$ cat src/rtl/reorder_buffer_pkg.sv
// Shared definitions for the reorder buffer: default sizing, the zero register
// and the per-entry record kept for every in-flight instruction.
package sys_defs;

   localparam int ROB_SIZE    = 8;
   localparam int ROB_TAG_LEN = $clog2(ROB_SIZE) + 1;

   localparam logic [4:0] ZERO_REG = 5'd0;

   typedef struct packed {
      logic        valid;
      logic        complete;
      logic        is_branch;
      logic [4:0]  rd;
      logic [31:0] value;
   } ROB_ENTRY;

endpackage

$ cat src/rtl/reorder_buffer.sv
// Circular reorder buffer: allocates tags at dispatch, records CDB results,
// retires in program order and squashes wrong-path entries on a mispredict.
module reorder_buffer
   import sys_defs::ROB_ENTRY, sys_defs::ZERO_REG;
#(
   parameter int ROB_SIZE    = sys_defs::ROB_SIZE,
   parameter int ROB_TAG_LEN = $clog2(ROB_SIZE) + 1
) (
   input  logic                   clock,
   input  logic                   reset,
   input  logic                   dispatch_en,
   input  logic [4:0]             dispatch_rd,
   input  logic                   dispatch_is_branch,
   output logic [ROB_TAG_LEN-1:0] rob_entry_out,
   output logic                   rob_full,
   input  logic                   cdb_valid,
   input  logic [ROB_TAG_LEN-1:0] cdb_tag,
   input  logic [31:0]            cdb_value,
   output logic                   valid_wb,
   output logic [4:0]             rd_wb,
   output logic [ROB_TAG_LEN-1:0] rob_entry_wb,
   output logic                   commit,
   output logic [4:0]             rd_commit,
   output logic [ROB_TAG_LEN-1:0] rob_entry_commit,
   output logic [31:0]            commit_value,
   input  logic                   branch_determined,
   input  logic                   branch_misprediction,
   input  logic [ROB_TAG_LEN-1:0] branch_tag,
   output logic                   branch_speculating
);

   localparam int IDX_W = $clog2(ROB_SIZE);
   localparam int CNT_W = IDX_W + 1;

   ROB_ENTRY             rob [ROB_SIZE];
   logic [IDX_W-1:0]     head;
   logic [IDX_W-1:0]     tail;
   logic [CNT_W-1:0]     count;
   logic                 branch_pending;

   logic [IDX_W-1:0]     cdb_idx;
   logic [IDX_W-1:0]     br_idx;
   logic [IDX_W-1:0]     br_off;
   logic                 cdb_tag_ok;
   logic                 br_tag_ok;
   logic                 squash;
   logic [ROB_SIZE-1:0]  kill_mask;
   logic                 wb_hit;
   logic                 commit_ok;
   logic                 dispatch_ok;
   ROB_ENTRY             head_entry;
   ROB_ENTRY             wb_entry;

   // Tag decoding and the squash window. Age is measured as the distance from
   // head, so "strictly younger than the branch" is a plain offset comparison.
   always_comb begin
      cdb_idx    = cdb_tag[IDX_W-1:0] - IDX_W'(1);
      br_idx     = branch_tag[IDX_W-1:0] - IDX_W'(1);
      br_off     = br_idx - head;
      cdb_tag_ok = (cdb_tag != '0) && (cdb_tag <= ROB_TAG_LEN'(ROB_SIZE));
      br_tag_ok  = (branch_tag != '0) && (branch_tag <= ROB_TAG_LEN'(ROB_SIZE));
      squash     = reset && branch_determined && branch_misprediction && br_tag_ok;
      kill_mask  = '0;
      for (int i = 0; i < ROB_SIZE; i++) begin
         kill_mask[i] = squash && ((IDX_W'(i) - head) > br_off);
      end
   end

   // Writeback, commit and dispatch qualification. The reset term keeps commit
   // and writeback quiet during the cycle in which state is being discarded.
   always_comb begin
      head_entry  = rob[head];
      wb_entry    = rob[cdb_idx];
      wb_hit      = reset && cdb_valid && cdb_tag_ok && wb_entry.valid && !kill_mask[cdb_idx];
      commit_ok   = reset && head_entry.valid && head_entry.complete && !head_entry.is_branch;
      dispatch_ok = reset && dispatch_en && !rob_full && !squash;
   end

   // Entry array. Later assignments win, so commit clears over a late CDB
   // write and the squash mask already excludes any entry a CDB would hit.
   always_ff @(posedge clock) begin
      if (!reset) begin
         for (int i = 0; i < ROB_SIZE; i++) begin
            rob[i] <= '0;
         end
      end else begin
         if (wb_hit) begin
            rob[cdb_idx].complete <= 1'b1;
            rob[cdb_idx].value    <= cdb_value;
         end
         if (branch_determined && br_tag_ok) begin
            rob[br_idx].is_branch <= 1'b0;
         end
         for (int i = 0; i < ROB_SIZE; i++) begin
            if (kill_mask[i]) begin
               rob[i] <= '0;
            end
         end
         if (commit_ok) begin
            rob[head] <= '0;
         end
         if (dispatch_ok) begin
            rob[tail] <= '{valid: 1'b1, complete: 1'b0, is_branch: dispatch_is_branch,
                           rd: dispatch_rd, value: 32'd0};
         end
      end
   end

   // Pointers and occupancy. After a squash the surviving span runs from head
   // through the branch, less the entry retiring in the same cycle.
   always_ff @(posedge clock) begin
      if (!reset) begin
         head           <= '0;
         tail           <= '0;
         count          <= '0;
         branch_pending <= 1'b0;
      end else begin
         head <= head + IDX_W'(commit_ok);
         if (squash) begin
            tail  <= br_idx + IDX_W'(1);
            count <= CNT_W'(br_off) + CNT_W'(1) - CNT_W'(commit_ok);
         end else begin
            tail  <= tail + IDX_W'(dispatch_ok);
            count <= count + CNT_W'(dispatch_ok) - CNT_W'(commit_ok);
         end
         if (branch_determined) begin
            branch_pending <= 1'b0;
         end
         if (dispatch_ok && dispatch_is_branch) begin
            branch_pending <= 1'b1;
         end
      end
   end

   // Output drive; payload outputs read zero whenever their strobe is low.
   always_comb begin
      rob_entry_out      = ROB_TAG_LEN'(tail) + ROB_TAG_LEN'(1);
      rob_full           = (count == CNT_W'(ROB_SIZE));
      branch_speculating = branch_pending;
      valid_wb           = wb_hit;
      rd_wb              = wb_hit ? wb_entry.rd : ZERO_REG;
      rob_entry_wb       = cdb_tag;
      commit             = commit_ok;
      rd_commit          = commit_ok ? head_entry.rd : ZERO_REG;
      rob_entry_commit   = commit_ok ? (ROB_TAG_LEN'(head) + ROB_TAG_LEN'(1)) : '0;
      commit_value       = commit_ok ? head_entry.value : 32'd0;
   end

endmodule

$ cat config.mk
export PLATFORM = ihp-sg13g2
export DESIGN_NAME = reorder_buffer
export DESIGN_NICKNAME = d
export VERILOG_FILES = /design/src/rtl/reorder_buffer_pkg.sv /design/src/rtl/reorder_buffer.sv
export SDC_FILE = /design/constraint.sdc
export NUM_CORES = 1
export LEC_CHECK = 0
export ABC_AREA = 1
export BUFFER_PORTS_ARGS = -buffer_cell sg13g2_buf_2
export CAP_MARGIN = 5
export CELL_PAD_IN_SITES_DETAIL_PLACEMENT = 1
export CELL_PAD_IN_SITES_GLOBAL_PLACEMENT = 2
export CORE_AREA = 30 30 324 298
export DETAILED_ROUTE_END_ITERATION = 10
export DIE_AREA = 0 0 354 328
export PLACE_DENSITY_LB_ADDON = 0.25
export SYNTH_ARGS = -nofsm -noshare
export SYNTH_HDL_FRONTEND = slang
export SYNTH_SLANG_ARGS = --single-unit
export TNS_END_PERCENT = 1
$ cat constraint.sdc
create_clock -name clock -period 4.1 [get_ports clock]
set_input_delay 0.205 -clock clock [delete_from_list [all_inputs] [get_ports clock]]
set_output_delay 0.205 -clock clock [all_outputs]
set_load 0.01 [all_outputs]
==> Yosys cells after proc, flatten, opt, wreduce, memory -nomap -nowiden <==
Memories as Yosys holds them, arrays and structs flattened. A register that Yosys moved wholly into a read port is not among the register bits.
Index checks and enable logic that the tools add are counted.
{ "word_totals": {"ff_bits": 11, "ram_bits": 320, "in_bits": 52, "output_inout_bits": 58, "word_cells": 155, "memories": 1} }
{ "mem_list": {"columns": ["memory", "depth", "width", "rd", "rd_clocked_by_memory_dff", "write_ports", "line", "source"], "rows": [
  ["rob", 8, 40, 2, 1, 11, "reorder_buffer.sv:35", "ROB_ENTRY rob [ROB_SIZE];"]
]} }
{ "classes": {"n_addsub": 20, "order_cmp": 11, "n_eq_ne": 4, "muxes": 59, "bitwise_logic": 23, "reduce_logical": 33} }
{ "op_table": {"columns": ["operator", "count"], "rows": [
  ["40-bit two-way mux", 9],
  ["1-bit two-way mux", 41],
  ["40-bit OR reduction", 1],
  ["32-bit two-way mux", 1],
  ["1-bit logical AND", 25],
  ["3-bit greater-than comparator", 8],
  ["3-bit by 1-bit adder with 4-bit output, second input constant", 3],
  ["3-bit subtractor, first input constant", 4],
  ["5-bit two-way mux", 2],
  ["3-bit equality test", 3],
  ["3-bit two-way mux", 3],
  ["1-bit AND", 8],
  ["4-bit <= comparator, second input constant", 2],
  ["4-bit two-way mux", 2],
  ["1-bit OR", 8],
  ["4-bit nonzero test", 2],
  ["4-bit by 1-bit subtractor with 4-bit output", 2],
  ["3-bit by 1-bit adder with 3-bit output", 2],
  ["1-bit by 3-bit subtractor with 3-bit output, first input constant", 2],
  ["2-bit by 3-bit subtractor with 3-bit output, first input constant", 2],
  ["3-bit by 1-bit subtractor with 3-bit output, second input constant", 2],
  ["1-bit NOT", 5],
  ["4-bit by 1-bit adder with 4-bit output", 1],
  ["4-bit equality test, second input constant", 1],
  ["7 further kinds", 11]
]} }

==> Depth between registers and ports, before layout <==
Gate-level depths: netlist of the first run.
{ "logic_depth": {"word_depth": 12, "ltp_mapped": 28, "depth_no_buf": 22} }

==> Worst setup path before layout of the first run <==
No wires, ideal clock.
{ "synth_timing": {"path_kind": "input to register", "start": "in branch_tag[1]", "end": "mem rob[0][23] in the netlist's numbering", "arrival_time_ns": 1.886, "required_time_ns": 3.982, "slack_ns": 2.096, "path_stages": 27, "n_path_buf": 7, "path_cell_list": "buf_8 > inv_2 > nand2_2 > nand3_1 > buf_2 > nand2_2 > nand2_2 > nand2_2 > nand2_2 > buf_8 > xnor2_1 > nand2b_2 > nand2_2 > nor2_2 > nor2b_2 > nand3_1 > nand2_2 > inv_4 > nor2_2 > buf_8 > nand2_2 > buf_8 > nor2_2 > buf_8 > buf_16 > nand2_2 > nand2_2"} }
{ "synth_rtl": {"columns": ["element", "line", "source"], "rows": [
  ["from (decl)", "reorder_buffer.sv:28", "input logic [ROB_TAG_LEN-1:0] branch_tag,"],
  ["to (decl)", "reorder_buffer.sv:35", null]
]} }

==> results.yml, run 1 <==
power:
  power.internal_w: 0.00657
  p_leak_nw: 2360
  power_frac_seq_pct: 56.1
  combPwrFrac_pct: 4.5
  p_clk_share_pct: 39.3
  ir_drop_v: 0.00396
  p_switching_w: 0.00135
  power_density_nw_per_um2: 203
  sw_frac_of_total_pct: 17.1
final_layout:
  finish.utilization_pct: 50.1
  drive_gt1_share_pct: 13.0
  synthToLayoutAreaGrowth_pct: 14.8
  nNetsFinal: 2753
  antenna_cells: 0
  layout_common_cells: "dfrbpq_1 (331), tiehi (331), nand3_1 (291), nand2_1 (291), buf_1 (236)"
synth:
  yosysTopAreaCell: "dfrbpq_1"
  synth_cells: 2203
  avgSynthCellArea_um2: 15.4
  ys_warn_count: 1
  ys_ff_latch: 331
  synth_area_leaders: "dfrbpq_1 (48%), nand3_1 (7.8%), nand2_1 (6.2%)"
  ys_seq_area_share_pct: 47.8
  syn_area_um2: 33900
  synth_cell_types: 35
  synth_top_area_share_pct: 47.8
floorplanning:
  die_h_um: 328
  die-area_um2: 116000
  placementRows: 70
  floorplan.initialDensity_pct: 43.7
  tap_cells: 0
  die_w_um: 354
  coreArea_um2: 77700
  ios: 110
clock_tree:
  numCtsBuffers: 51
  clk_path_buf_depth: 3
  cts.root.buffer_cell: "buf_16"
  holdBufCountCts: 0
  cts_tree: "done"
  insertion_delay_ps: 290
  cts-htree-levels: 3
  cts_resized: 0
  cts_setup_buffers: 0
  cts.reportedPaths.clkPinSlew_ps: 30
  cts_sinks: 331
drt:
  drc: 0
  metal3_length_mm: 46.1
  drt_iter0_markers: 954
  routed_wl_mm: 98.9
  ant_nets: 0
  dr.pass1.iters: 4
  viasPerCell: 6.28
  wire_per_inst_um: 36.6
  vias: 17000
  wl_metal2_mm: 50.5
  routed-wl-metal4_mm: 2.24
worst_setup_path:
  slowest_delay_ps: 370
  crit_arrival_ps: 3480
  crit_top_cell: "nand2_2"
  crit_required_ps: 4230
  startpoint_type: "flop"
  criticalPathCategory: "flop to flop"
  r2r-end: "rob[7][19]$_SDFFE_PP0P_"
  reg2reg_depth: 21
  crit_start: "head[1]$_SDFF_PN0_"
  crit_end: "rob[7][19]$_SDFFE_PP0P_"
  cp_slowest_cell: "nand3_1"
  worstPathCellList: "inv_4, buf_1, nand3_1, nand2_2, nand2_2, nand2_2, nand2_2, xnor2_1, nand2b_2, nand2_2, nor2_2, nor2b_2, nand3_1, nand2_2, inv_4, nor2_2, buf_1, nand3_1, buf_1, buf_1, o21ai_1"
  path_max_fanout: 8
  r2r_setup_slack_ps: 750
  r2r_start: "head[1]$_SDFF_PN0_"
  end_kind: "flop"
placed_design:
  hpwl_mm: 75.5
  gp_congestion: 0.502
  io_buffer_count: 109
worst_hold_path:
  hp-class: "primary input to flop"
  min_path_cells: 3
sta:
  final_hold_viol_count: 0
  fin_crit_sh_pct: 81.7
  worst_slew_margin_rel_pct: 66.9
  fanout_violations: 0
  finalSetupViolCount: 0
  finalCriticalPeriod_ps: 3350
  timing.fmax_ghz: 0.298
  skew_ps: 8.30
  drv_slew: 0
  tightest_slew_ps: 830
  rsz0062_at_grt: "no"
  final.setup.tns_ps: 0
run:
  max_cap_viol_count: 0
global_route:
  track_usage_pct: 10.9
  antenna_found_initial: 0
  grt_pass1_vias: 18100
  grt_first_pass_wirelength_mm: 145
  grt_max_degree: 9
  overflow: 0
outcome:
  status: "finished, final reports clean"
[Yosys cell counts]
| cell type | count |
|---|---|
| dfrbpq_1 | 331 |
| nand2_1 | 291 |
| nand3_1 | 291 |
| o21ai_1 | 181 |
| nand2_2 | 145 |
| inv_1 | 136 |
| nand4_1 | 135 |
| buf_1 | 103 |
| a21oi_1 | 87 |
| buf_2 | 67 |
| a22oi_1 | 64 |
| nor2_1 | 50 |
| a21o_1 | 44 |
| nand2b_1 | 44 |
| a221oi_1 | 37 |
| buf_4 | 33 |
| buf_8 | 28 |
| nor2b_1 | 28 |
| nor3_1 | 27 |
| inv_2 | 13 |
| xnor2_1 | 12 |
| nor2_2 | 10 |
| nor4_1 | 8 |
| and3_1 | 7 |
| buf_16 | 7 |
| mux2_1 | 7 |
| inv_4 | 4 |
| nand3b_1 | 3 |
| xor2_1 | 3 |
| nor2b_2 | 2 |
| and2_1 | 1 |
| inv_8 | 1 |
| nand2b_2 | 1 |
| nor3_2 | 1 |
| tiehi | 1 |
[power by group through the flow]
stage	Sequential (W)	Clock (W)	Combinational, W
final	0.00445	0.00312	0.000358
after CTS	0.00445	0.00312	0.000348
after global routing	0.00445	0.00323	0.000394
after floorplan	0.00448	0	0.000242
after global placement	0.00448	0	0.000341
after detailed placement	0.00448	0	0.000347
[flip-flops by register name (all words and copies together) (netlist names)]
signal	count
count	4
branch_speculating	1
head	3
rob	320
tail	3
[worst max-delay path, delay by kind of cell, from the launching register on]
| kind | cells | cell delay [ps] |
|---|---|---|
| compound gates | 1 | 150 |
| xor+xnor | 1 | 190 |
| buf+inv | 6 | 1100 |
| flops | 1 | 250 |
| simple gates | 13 | 1500 |
[per-layer routing]
layer	vias to the layer above	share of wire, %	track usage (%)
Metal1	8465	-	-
Metal2	8185	51	25.5
Metal3	332	47	18.5
Metal4	4	2.3	0.0691
Metal5	-	0.092	0.0320
[logic make-up (layout without fill, tap and decap cells)]
logic type	Yosys count	after routing	synth area share [%]
AO/OA/AOI/OAI	413	413	12.4
XOR/XNOR	15	15	0.641
buffers and inverters	392	565	10.9
flip-flops	331	331	47.8
multiplexers	7	7	0.374
other	1	331	0.0214
AND/OR/NAND/NOR	1044	1044	27.8
[area by class of cell]
type,instances,area [um2]
Multi-Input combinational cell,1479,14000
Clock buffer,58,2630
Inverter,154,896
Fill cell,5403,38800
Sequential cell,331,16200
Tie cell,331,2400
Timing Repair Buffer,353,2800
[worst min path at each step]
stage	from	endpoint	slack, ps
final	dispatch_is_branch	branch_speculating$_SDFFE_PN0P_	110
after detailed placement	rob[5][30]$_SDFFE_PP0P_	rob[5][30]$_SDFFE_PP0P_	290
after global placement	rob[7][0]$_SDFFE_PP0P_	rob[7][0]$_SDFFE_PP0P_	280
after floorplan	rob[4][38]$_SDFF_PP0_	rob[4][38]$_SDFF_PP0_	270
after global routing	dispatch_is_branch	branch_speculating$_SDFFE_PN0P_	70
after CTS	dispatch_is_branch	branch_speculating$_SDFFE_PN0P_	80
[per-stage QoR]
step | instance area (um2) | cells | total power (W) | hold slack, ps | setup slack [ps]
CTS | 39000 | 2706 | 0.00792 | 76.8 | 889
global placement | 36300 | 2648 | 0.00482 | 280 | 908
detailed placement | 36300 | 2648 | 0.00483 | 286 | 778
finish | 39000 | 2706 | 0.00792 | 108 | 749
floorplan | 36300 | 2533 | 0.00472 | 267 | 2100
global route | 39000 | 2706 | 0.00808 | 72.4 | 631
Power figures use the tool's default switching activity.
==> inputs of run 2 (changes only) <==
Settings changed: ABC_AREA 1 to 0, CORE_AREA 30 30 324 298 to 30 30 350 322, DIE_AREA 0 0 354 328 to 0 0 380 352.
Clock period 4.1 ns to 2.85 ns, I/O delays scaled along.
==> run 2 against run 1 <==
Clock power grew 43%. Design area grew 8.6%. Clock skew grew 2.1 ps. Global-route usage shrank 1.4 points. Combinational power grew 68%. Sequential share of layout area shrank 3.3 points. Critical path depth shrank 13. Wire length shrank 0.93%. Setup slack lost 520 ps. Via count shrank 2.2%. Utilization shrank 4.7 points. Power grew 44%. Highest routed layer unchanged.
==> results.yml, run 2 <==
run:
  max_cap_viol_count: 0
final_layout:
  top_register: "rob"
  fin_area_um2: 42300
  layout_common_cells: "dfrbpq_1 (331), tiehi (331), buf_1 (279)"
  synthToLayoutAreaGrowth_pct: 18.5
  top_regs: "rob x320, count x4"
  drive_gt1_share_pct: 9.09
  fin_cells: 2683
  nNetsFinal: 2730
  finish.utilization_pct: 45.5
  largest_reg_flops: 320
  antenna_cells: 0
worst_setup_path:
  reg2reg_depth: 10
  crit_required_ps: 2710
  criticalPathCategory: "flop to primary output"
  path_max_fanout: 8
  crit_end: "commit_value[27]"
  r2r-end: "rob[2][0]$_SDFFE_PP0P_"
  r2r_start: "head[0]$_SDFF_PN0_"
  r2r_setup_slack_ps: 270
  crit_arrival_ps: 2470
  crit_start: "head[0]$_SDFF_PN0_"
  end_kind: "primary output"
  startpoint_type: "flop"
outcome:
  status: "finished, final reports clean"
placed_design:
  hpwl_mm: 76.9
  gp_congestion: 0.511
  place_ws_ps: -234
  io_buffer_count: 109
  dpl_cell_area_um2: 39400
  dp.cells: 2606
clock_tree:
  cts.reportedPaths.clkPinSlew_ps: 30
  cts-htree-levels: 3
  cts.root.buffer_cell: "buf_16"
  insertion_delay_ps: 290
  cts_sinks: 331
  cts_tree: "done"
  numCtsBuffers: 51
  clk_path_buf_depth: 3
synth:
  synth_area_leaders: "dfrbpq_1 (45%), mux4_1 (8.9%), mux2_1 (8.6%)"
  synth_top_area_share_pct: 45.4
  synth_cell_types: 38
  synth_comb_area_leader: "simple AND/OR/NAND/NOR gates"
  yosysTopAreaCell: "dfrbpq_1"
  syn_area_um2: 35700
  synth_common_cells: "dfrbpq_1 (331), mux2_1 (170), nand2_1 (163), o21ai_1 (147), and2_1 (146)"
  avgSynthCellArea_um2: 17.3
  synth-main-ff-cell: "dfrbpq_1"
  synthSimpleGateAreaFrac_pct: 19.7
  synthXorXnorAreaFrac_pct: 0.569
  synth-compound-area-share_pct: 7.81
  synth_cells: 2059
  synthMostInstantiatedCell: "dfrbpq_1"
  ys_warn_count: 1
  yosys-mux-area-fraction_pct: 17.5
  ys_seq_area_share_pct: 45.4
  ys_ff_latch: 331
floorplanning:
  coreArea_um2: 93000
  placementRows: 77
  ios: 110
  die_w_um: 380
  die_h_um: 352
  die-area_um2: 134000
  tap_cells: 0
  floorplan.initialDensity_pct: 38.4
drt:
  ant_nets: 0
  dr.pass1.iters: 4
  viasPerCell: 6.19
  drc: 0
  drt_iter0_markers: 742
  routed_wl_mm: 98.0
  vias: 16600
  wire_per_inst_um: 36.5
sta:
  rsz0062_at_grt: "no"
  skew_ps: 10.4
  timing.fmax_ghz: 0.382
  finalSetupViolCount: 0
  worst_slew_margin_rel_pct: 68.8
  final_hold_viol_count: 0
  drv_slew: 0
  fin_crit_sh_pct: 91.8
  fanout_violations: 0
  tightest_slew_ps: 783
  finalCriticalPeriod_ps: 2620
  finalWorstSetupSlack_ps: 233
worst_hold_path:
  hp-class: "primary input to flop"
global_route:
  grt_pass1_vias: 17900
  antenna_found_initial: 0
  grt_first_pass_wirelength_mm: 144
  metal4_usage_pct: 0.276
  use_metal2_pct: 21.9
  grt_max_degree: 9
  overflow: 0
  grtUsagemetal3_pct: 16.2
  track_usage_pct: 9.48
  grt_most_used_layer: "Metal2"
power:
  ir_drop_v: 0.00610
  power_density_nw_per_um2: 271
  p_clk_share_pct: 39.0
  p_leak_nw: 3150
  power_frac_seq_pct: 55.7
  p_switching_w: 0.00192
  power.internal_w: 0.00952
  sw_frac_of_total_pct: 16.8
  combPwrFrac_pct: 5.3
run 2: metrics by stage:
stage / setup TNS (ps) / power (W) / hold WS (ps)
final: 0 / 0.0114 / 45.4
after global routing: 0 / 0.0117 / 0.524
after CTS: 0 / 0.0115 / 0.169
after detailed placement: -5400 / 0.00701 / 282
after global placement: -3390 / 0.00700 / 275
after floorplan: 0 / 0.00680 / 241
run 2: repair_timing:
item / CTS / global route
setup endpoints to repair: 29 / 21
hold buffers: 19 / 0
resized for setup: 1 / 3
endpoints found under the hold margin: 33 / 0
cloned: 0 / 0
setup buffers: 0 / 0
run 2: worst min path at each step:
stage / from / end / cells past startpoint / slack [ps]
5_1_grt: cdb_value[22] / rob[5][22]$_SDFFE_PP0P_ / 3 / 0.5
2_1_floorplan: cdb_value[0] / rob[5][0]$_SDFFE_PP0P_ / 2 / 240
3_5_place_dp: rob[1][28]$_SDFFE_PP0P_ / rob[1][28]$_SDFFE_PP0P_ / 2 / 280
4_1_cts: cdb_value[4] / rob[5][4]$_SDFFE_PP0P_ / 3 / 0.2
3_3_place_gp: rob[1][29]$_SDFFE_PP0P_ / rob[1][29]$_SDFFE_PP0P_ / 2 / 280
6_report: cdb_value[30] / rob[5][30]$_SDFFE_PP0P_ / 3 / 50
run 2: layout make-up:
cell class,count,area (um2)
Clock buffer,58,2630
Inverter,130,709
Fill cell,6340,50700
Tie cell,331,2400
Multi-Input combinational cell,1359,16300
Timing Repair Buffer,474,4060
Sequential cell,331,16200
run 2: critical path: stages (launching register included):
cell,delay (ps)
dfrbpq_1,270
buf_1,170
buf_1,330
buf_1,380
buf_1,440
mux4_1,330
nand2_1,50
a21oi_1,100
buf_2,110
run 2: power groups by stage:
stage	Combinational, W	Clock, W	Sequential, W
3_5_place_dp	0.000575	0	0.00643
6_report	0.000603	0.00446	0.00638
3_3_place_gp	0.000565	0	0.00643
4_1_cts	0.000594	0.00450	0.00638
2_1_floorplan	0.000378	0	0.00642
5_1_grt	0.000667	0.00468	0.00638
run 2: layer usage:
metal   wire, um  share of wire [%]
Metal2     49200                 50
Metal3     45900                 47
Metal5       302               0.31
Metal4      2600                2.7
run 2: logic make-up after synthesis:
family / Yosys count
flip-flops: 331
AND/OR/NAND/NOR: 808
XOR/XNOR: 14
AO/OA/AOI/OAI: 284
other: 1
multiplexers: 253
buffers and inverters: 368
==> inputs of run 3 (changes only) <==
Settings changed: BUFFER_PORTS_ARGS -buffer_cell sg13g2_buf_2 to not set, CELL_PAD_IN_SITES_DETAIL_PLACEMENT 1 to not set, CELL_PAD_IN_SITES_GLOBAL_PLACEMENT 2 to not set, CORE_AREA 30 30 350 322 to 30 30 295 272, DIE_AREA 0 0 380 352 to 0 0 325 302, DONT_BUFFER_PORTS set to 1.
==> run 3 against run 2 <==
Register-to-register slack improved by 110 ps. Clock power fell by 6.7%. Hold slack got worse by 78 ps. Sequential power barely moved. Global-route usage rose by 1.4 points. Die area fell by 27%. Via count fell by 2.1%. Largest power group unchanged. Clock-buffer cell count did not move. The flow now finishes with violations (negative hold slack). Utilization rose by 19 points. Sequential share of layout area rose by 1.6 points.
==> results.yml, run 3 (synthesized netlist as in run 2, its figures left out) <==
worst_setup_path:
  reg2reg_depth: 11
  crit_arrival_ps: 2430
  path_depth: 10
  path_max_fanout: 8
  crit_required_ps: 2710
  crit_top_cell: "buf_1"
  criticalPathCategory: "flop to primary output"
  crit_family: "simple AND/OR/NAND/NOR gates"
  slowest_delay_ps: 310
  end_kind: "primary output"
  crit_buf_inv: 3
  worstPathCellList: "buf_1, nand2_1, a221oi_1, a21o_1, nor4_1, nor4_2, nand4_1, buf_1, nor3_1, buf_2"
  cp_slowest_cell: "nor3_1"
  startpoint_type: "flop"
drt:
  viasPerCell: 6.51
  dr.pass1.iters: 5
  vias: 16300
  routed_wl_mm: 84.4
  ant_nets: 0
  wire_per_inst_um: 33.8
  drt_iter0_markers: 1137
  drc: 0
sta:
  fin_crit_sh_pct: 90.3
  worst_slew_margin_rel_pct: 70.5
  finalWorstSetupSlack_ps: 278
  drv_slew: 0
  timing.fmax_ghz: 0.389
  final_hold_viol_count: 32
  fanout_violations: 0
  tightest_slew_ps: 740
  finalSetupViolCount: 0
  finalCriticalPeriod_ps: 2570
  rsz0062_at_grt: "no"
  skew_ps: 13.2
  final.setup.tns_ps: 0
  fin_hold_ws_ps: -32.4
clock_tree:
  cts.root.buffer_cell: "buf_8"
  cts_tree: "done"
  cts-htree-levels: 3
  cts_sinks: 331
  numCtsBuffers: 51
  cts.reportedPaths.clkPinSlew_ps: 30
  clk_path_buf_depth: 3
  insertion_delay_ps: 330
floorplanning:
  floorplan.initialDensity_pct: 56.7
  placementRows: 63
  tap_cells: 0
  ios: 110
  die_h_um: 302
  coreArea_um2: 63000
  die-area_um2: 98200
  die_w_um: 325
final_layout:
  nNetsFinal: 2545
  layout_common_cells: "dfrbpq_1 (331), tiehi (331), buf_1 (212)"
  top_register: "rob"
  drive_gt1_share_pct: 3.96
  antenna_cells: 0
  largest_reg_flops: 320
  synthToLayoutAreaGrowth_pct: 13.8
  top_regs: "rob x320, count x4"
global_route:
  grt_max_degree: 45
  track_usage_pct: 10.9
  antenna_found_initial: 0
  grt_first_pass_wirelength_mm: 125
  overflow: 0
  grt_pass1_vias: 16400
placed_design:
  place_ws_ps: 467
  io_buffer_count: 0
  hpwl_mm: 63.3
  gp_congestion: 0.552
outcome:
  status: "finished, violations left"
  violations: "negative hold slack"
power:
  power.internal_w: 0.00925
  combPwrFrac_pct: 4.6
  p_clk_share_pct: 37.6
  ir_drop_v: 0.00339
  p_switching_w: 0.00179
  power_frac_seq_pct: 57.8
  sw_frac_of_total_pct: 16.2
  power_density_nw_per_um2: 272
  p_leak_nw: 1630
worst_hold_path:
  min_path_cells: 2
  hp-class: "primary input to flop"
run:
  max_cap_viol_count: 0
## run 3: cell types whose count changed in the layout (fill, tap and decap cells not counted), moves of 3 or more
cell           before  now
dlygate4sd3_1      19   44
buf_8               8   11
buf_16             58   49
buf_2             166   25
buf_4               2    6
buf_1             279  212
## run 3: layout make-up
| type | instances | area [um2] |
|---|---|---|
| fillers | 3051 | 22300 |
| clock buffers | 58 | 2430 |
| multi-input cells | 1359 | 16300 |
| inverters | 130 | 709 |
| repair buffers | 289 | 2620 |
| flip-flops and latches | 331 | 16200 |
| tie cells | 331 | 2400 |
## run 3: per-stage QoR
step | hold WS [ps] | instances | utilization (%) | total power, W | instance area (um2)
2_1_floorplan | 241 | 2389 | - | 0.00680 | 38100
3_3_place_gp | 245 | 2396 | 59.5 | 0.00686 | 37500
3_5_place_dp | 248 | 2396 | 59.5 | 0.00687 | 37500
4_1_cts | 13.4 | 2498 | 64.6 | 0.0110 | 40700
5_1_grt | 5.44 | 2498 | 64.6 | 0.0112 | 40700
6_report | -32.4 | 2498 | 64.6 | 0.0110 | 40700
## run 3: timing repair
action | in CTS | in global routing
hold buffers | 44 | 0
hold endpoints to repair | 117 | 0
setup buffers | 0 | 0
resized for setup | 0 | 1
endpoints found under the setup margin | 0 | 5
## run 3: worst register-to-register path, stage delays in order, from the launching register on
cell and delay (ps):
dfrbpq_1 220, buf_1 180, buf_1 170, nand2_1 130
a221oi_1 260, or3_1 250, nor3_1 100, nor4_1 310
buf_1 250, buf_1 250, nand3_1 160, o21ai_1 70
## run 3: final timing paths
path | startpoint | endpoint | slack, ps
worst min register to register | rob[1][30]$_SDFFE_PP0P_ | rob[1][30]$_SDFFE_PP0P_ | 290
worst max-delay path | head[0]$_SDFF_PN0_ | rd_wb[0] | 280
worst max register to register | head[1]$_SDFF_PN0_ | rob[1][1]$_SDFFE_PP0P_ | 380
worst min-delay path | reset | rob[7][30]$_SDFFE_PP0P_ | -30
## run 3: power groups by stage
stage	sequential, W	combinational [W]	clock [W]
detailed placement	0.00643	0.000439	0
CTS	0.00638	0.000491	0.00415
global placement	0.00643	0.000428	0
global route	0.00638	0.000554	0.00431
finish	0.00638	0.000509	0.00416
floorplan	0.00642	0.000378	0
## run 3: routing by layer
layer | share of wire, % | wire length (um) | track usage (%)
Metal3 | 46 | 38800 | 18.0
Metal5 | 0.12 | 98 | 0.0344
Metal2 | 50 | 41800 | 26.2
Metal4 | 4.4 | 3720 | 0.324
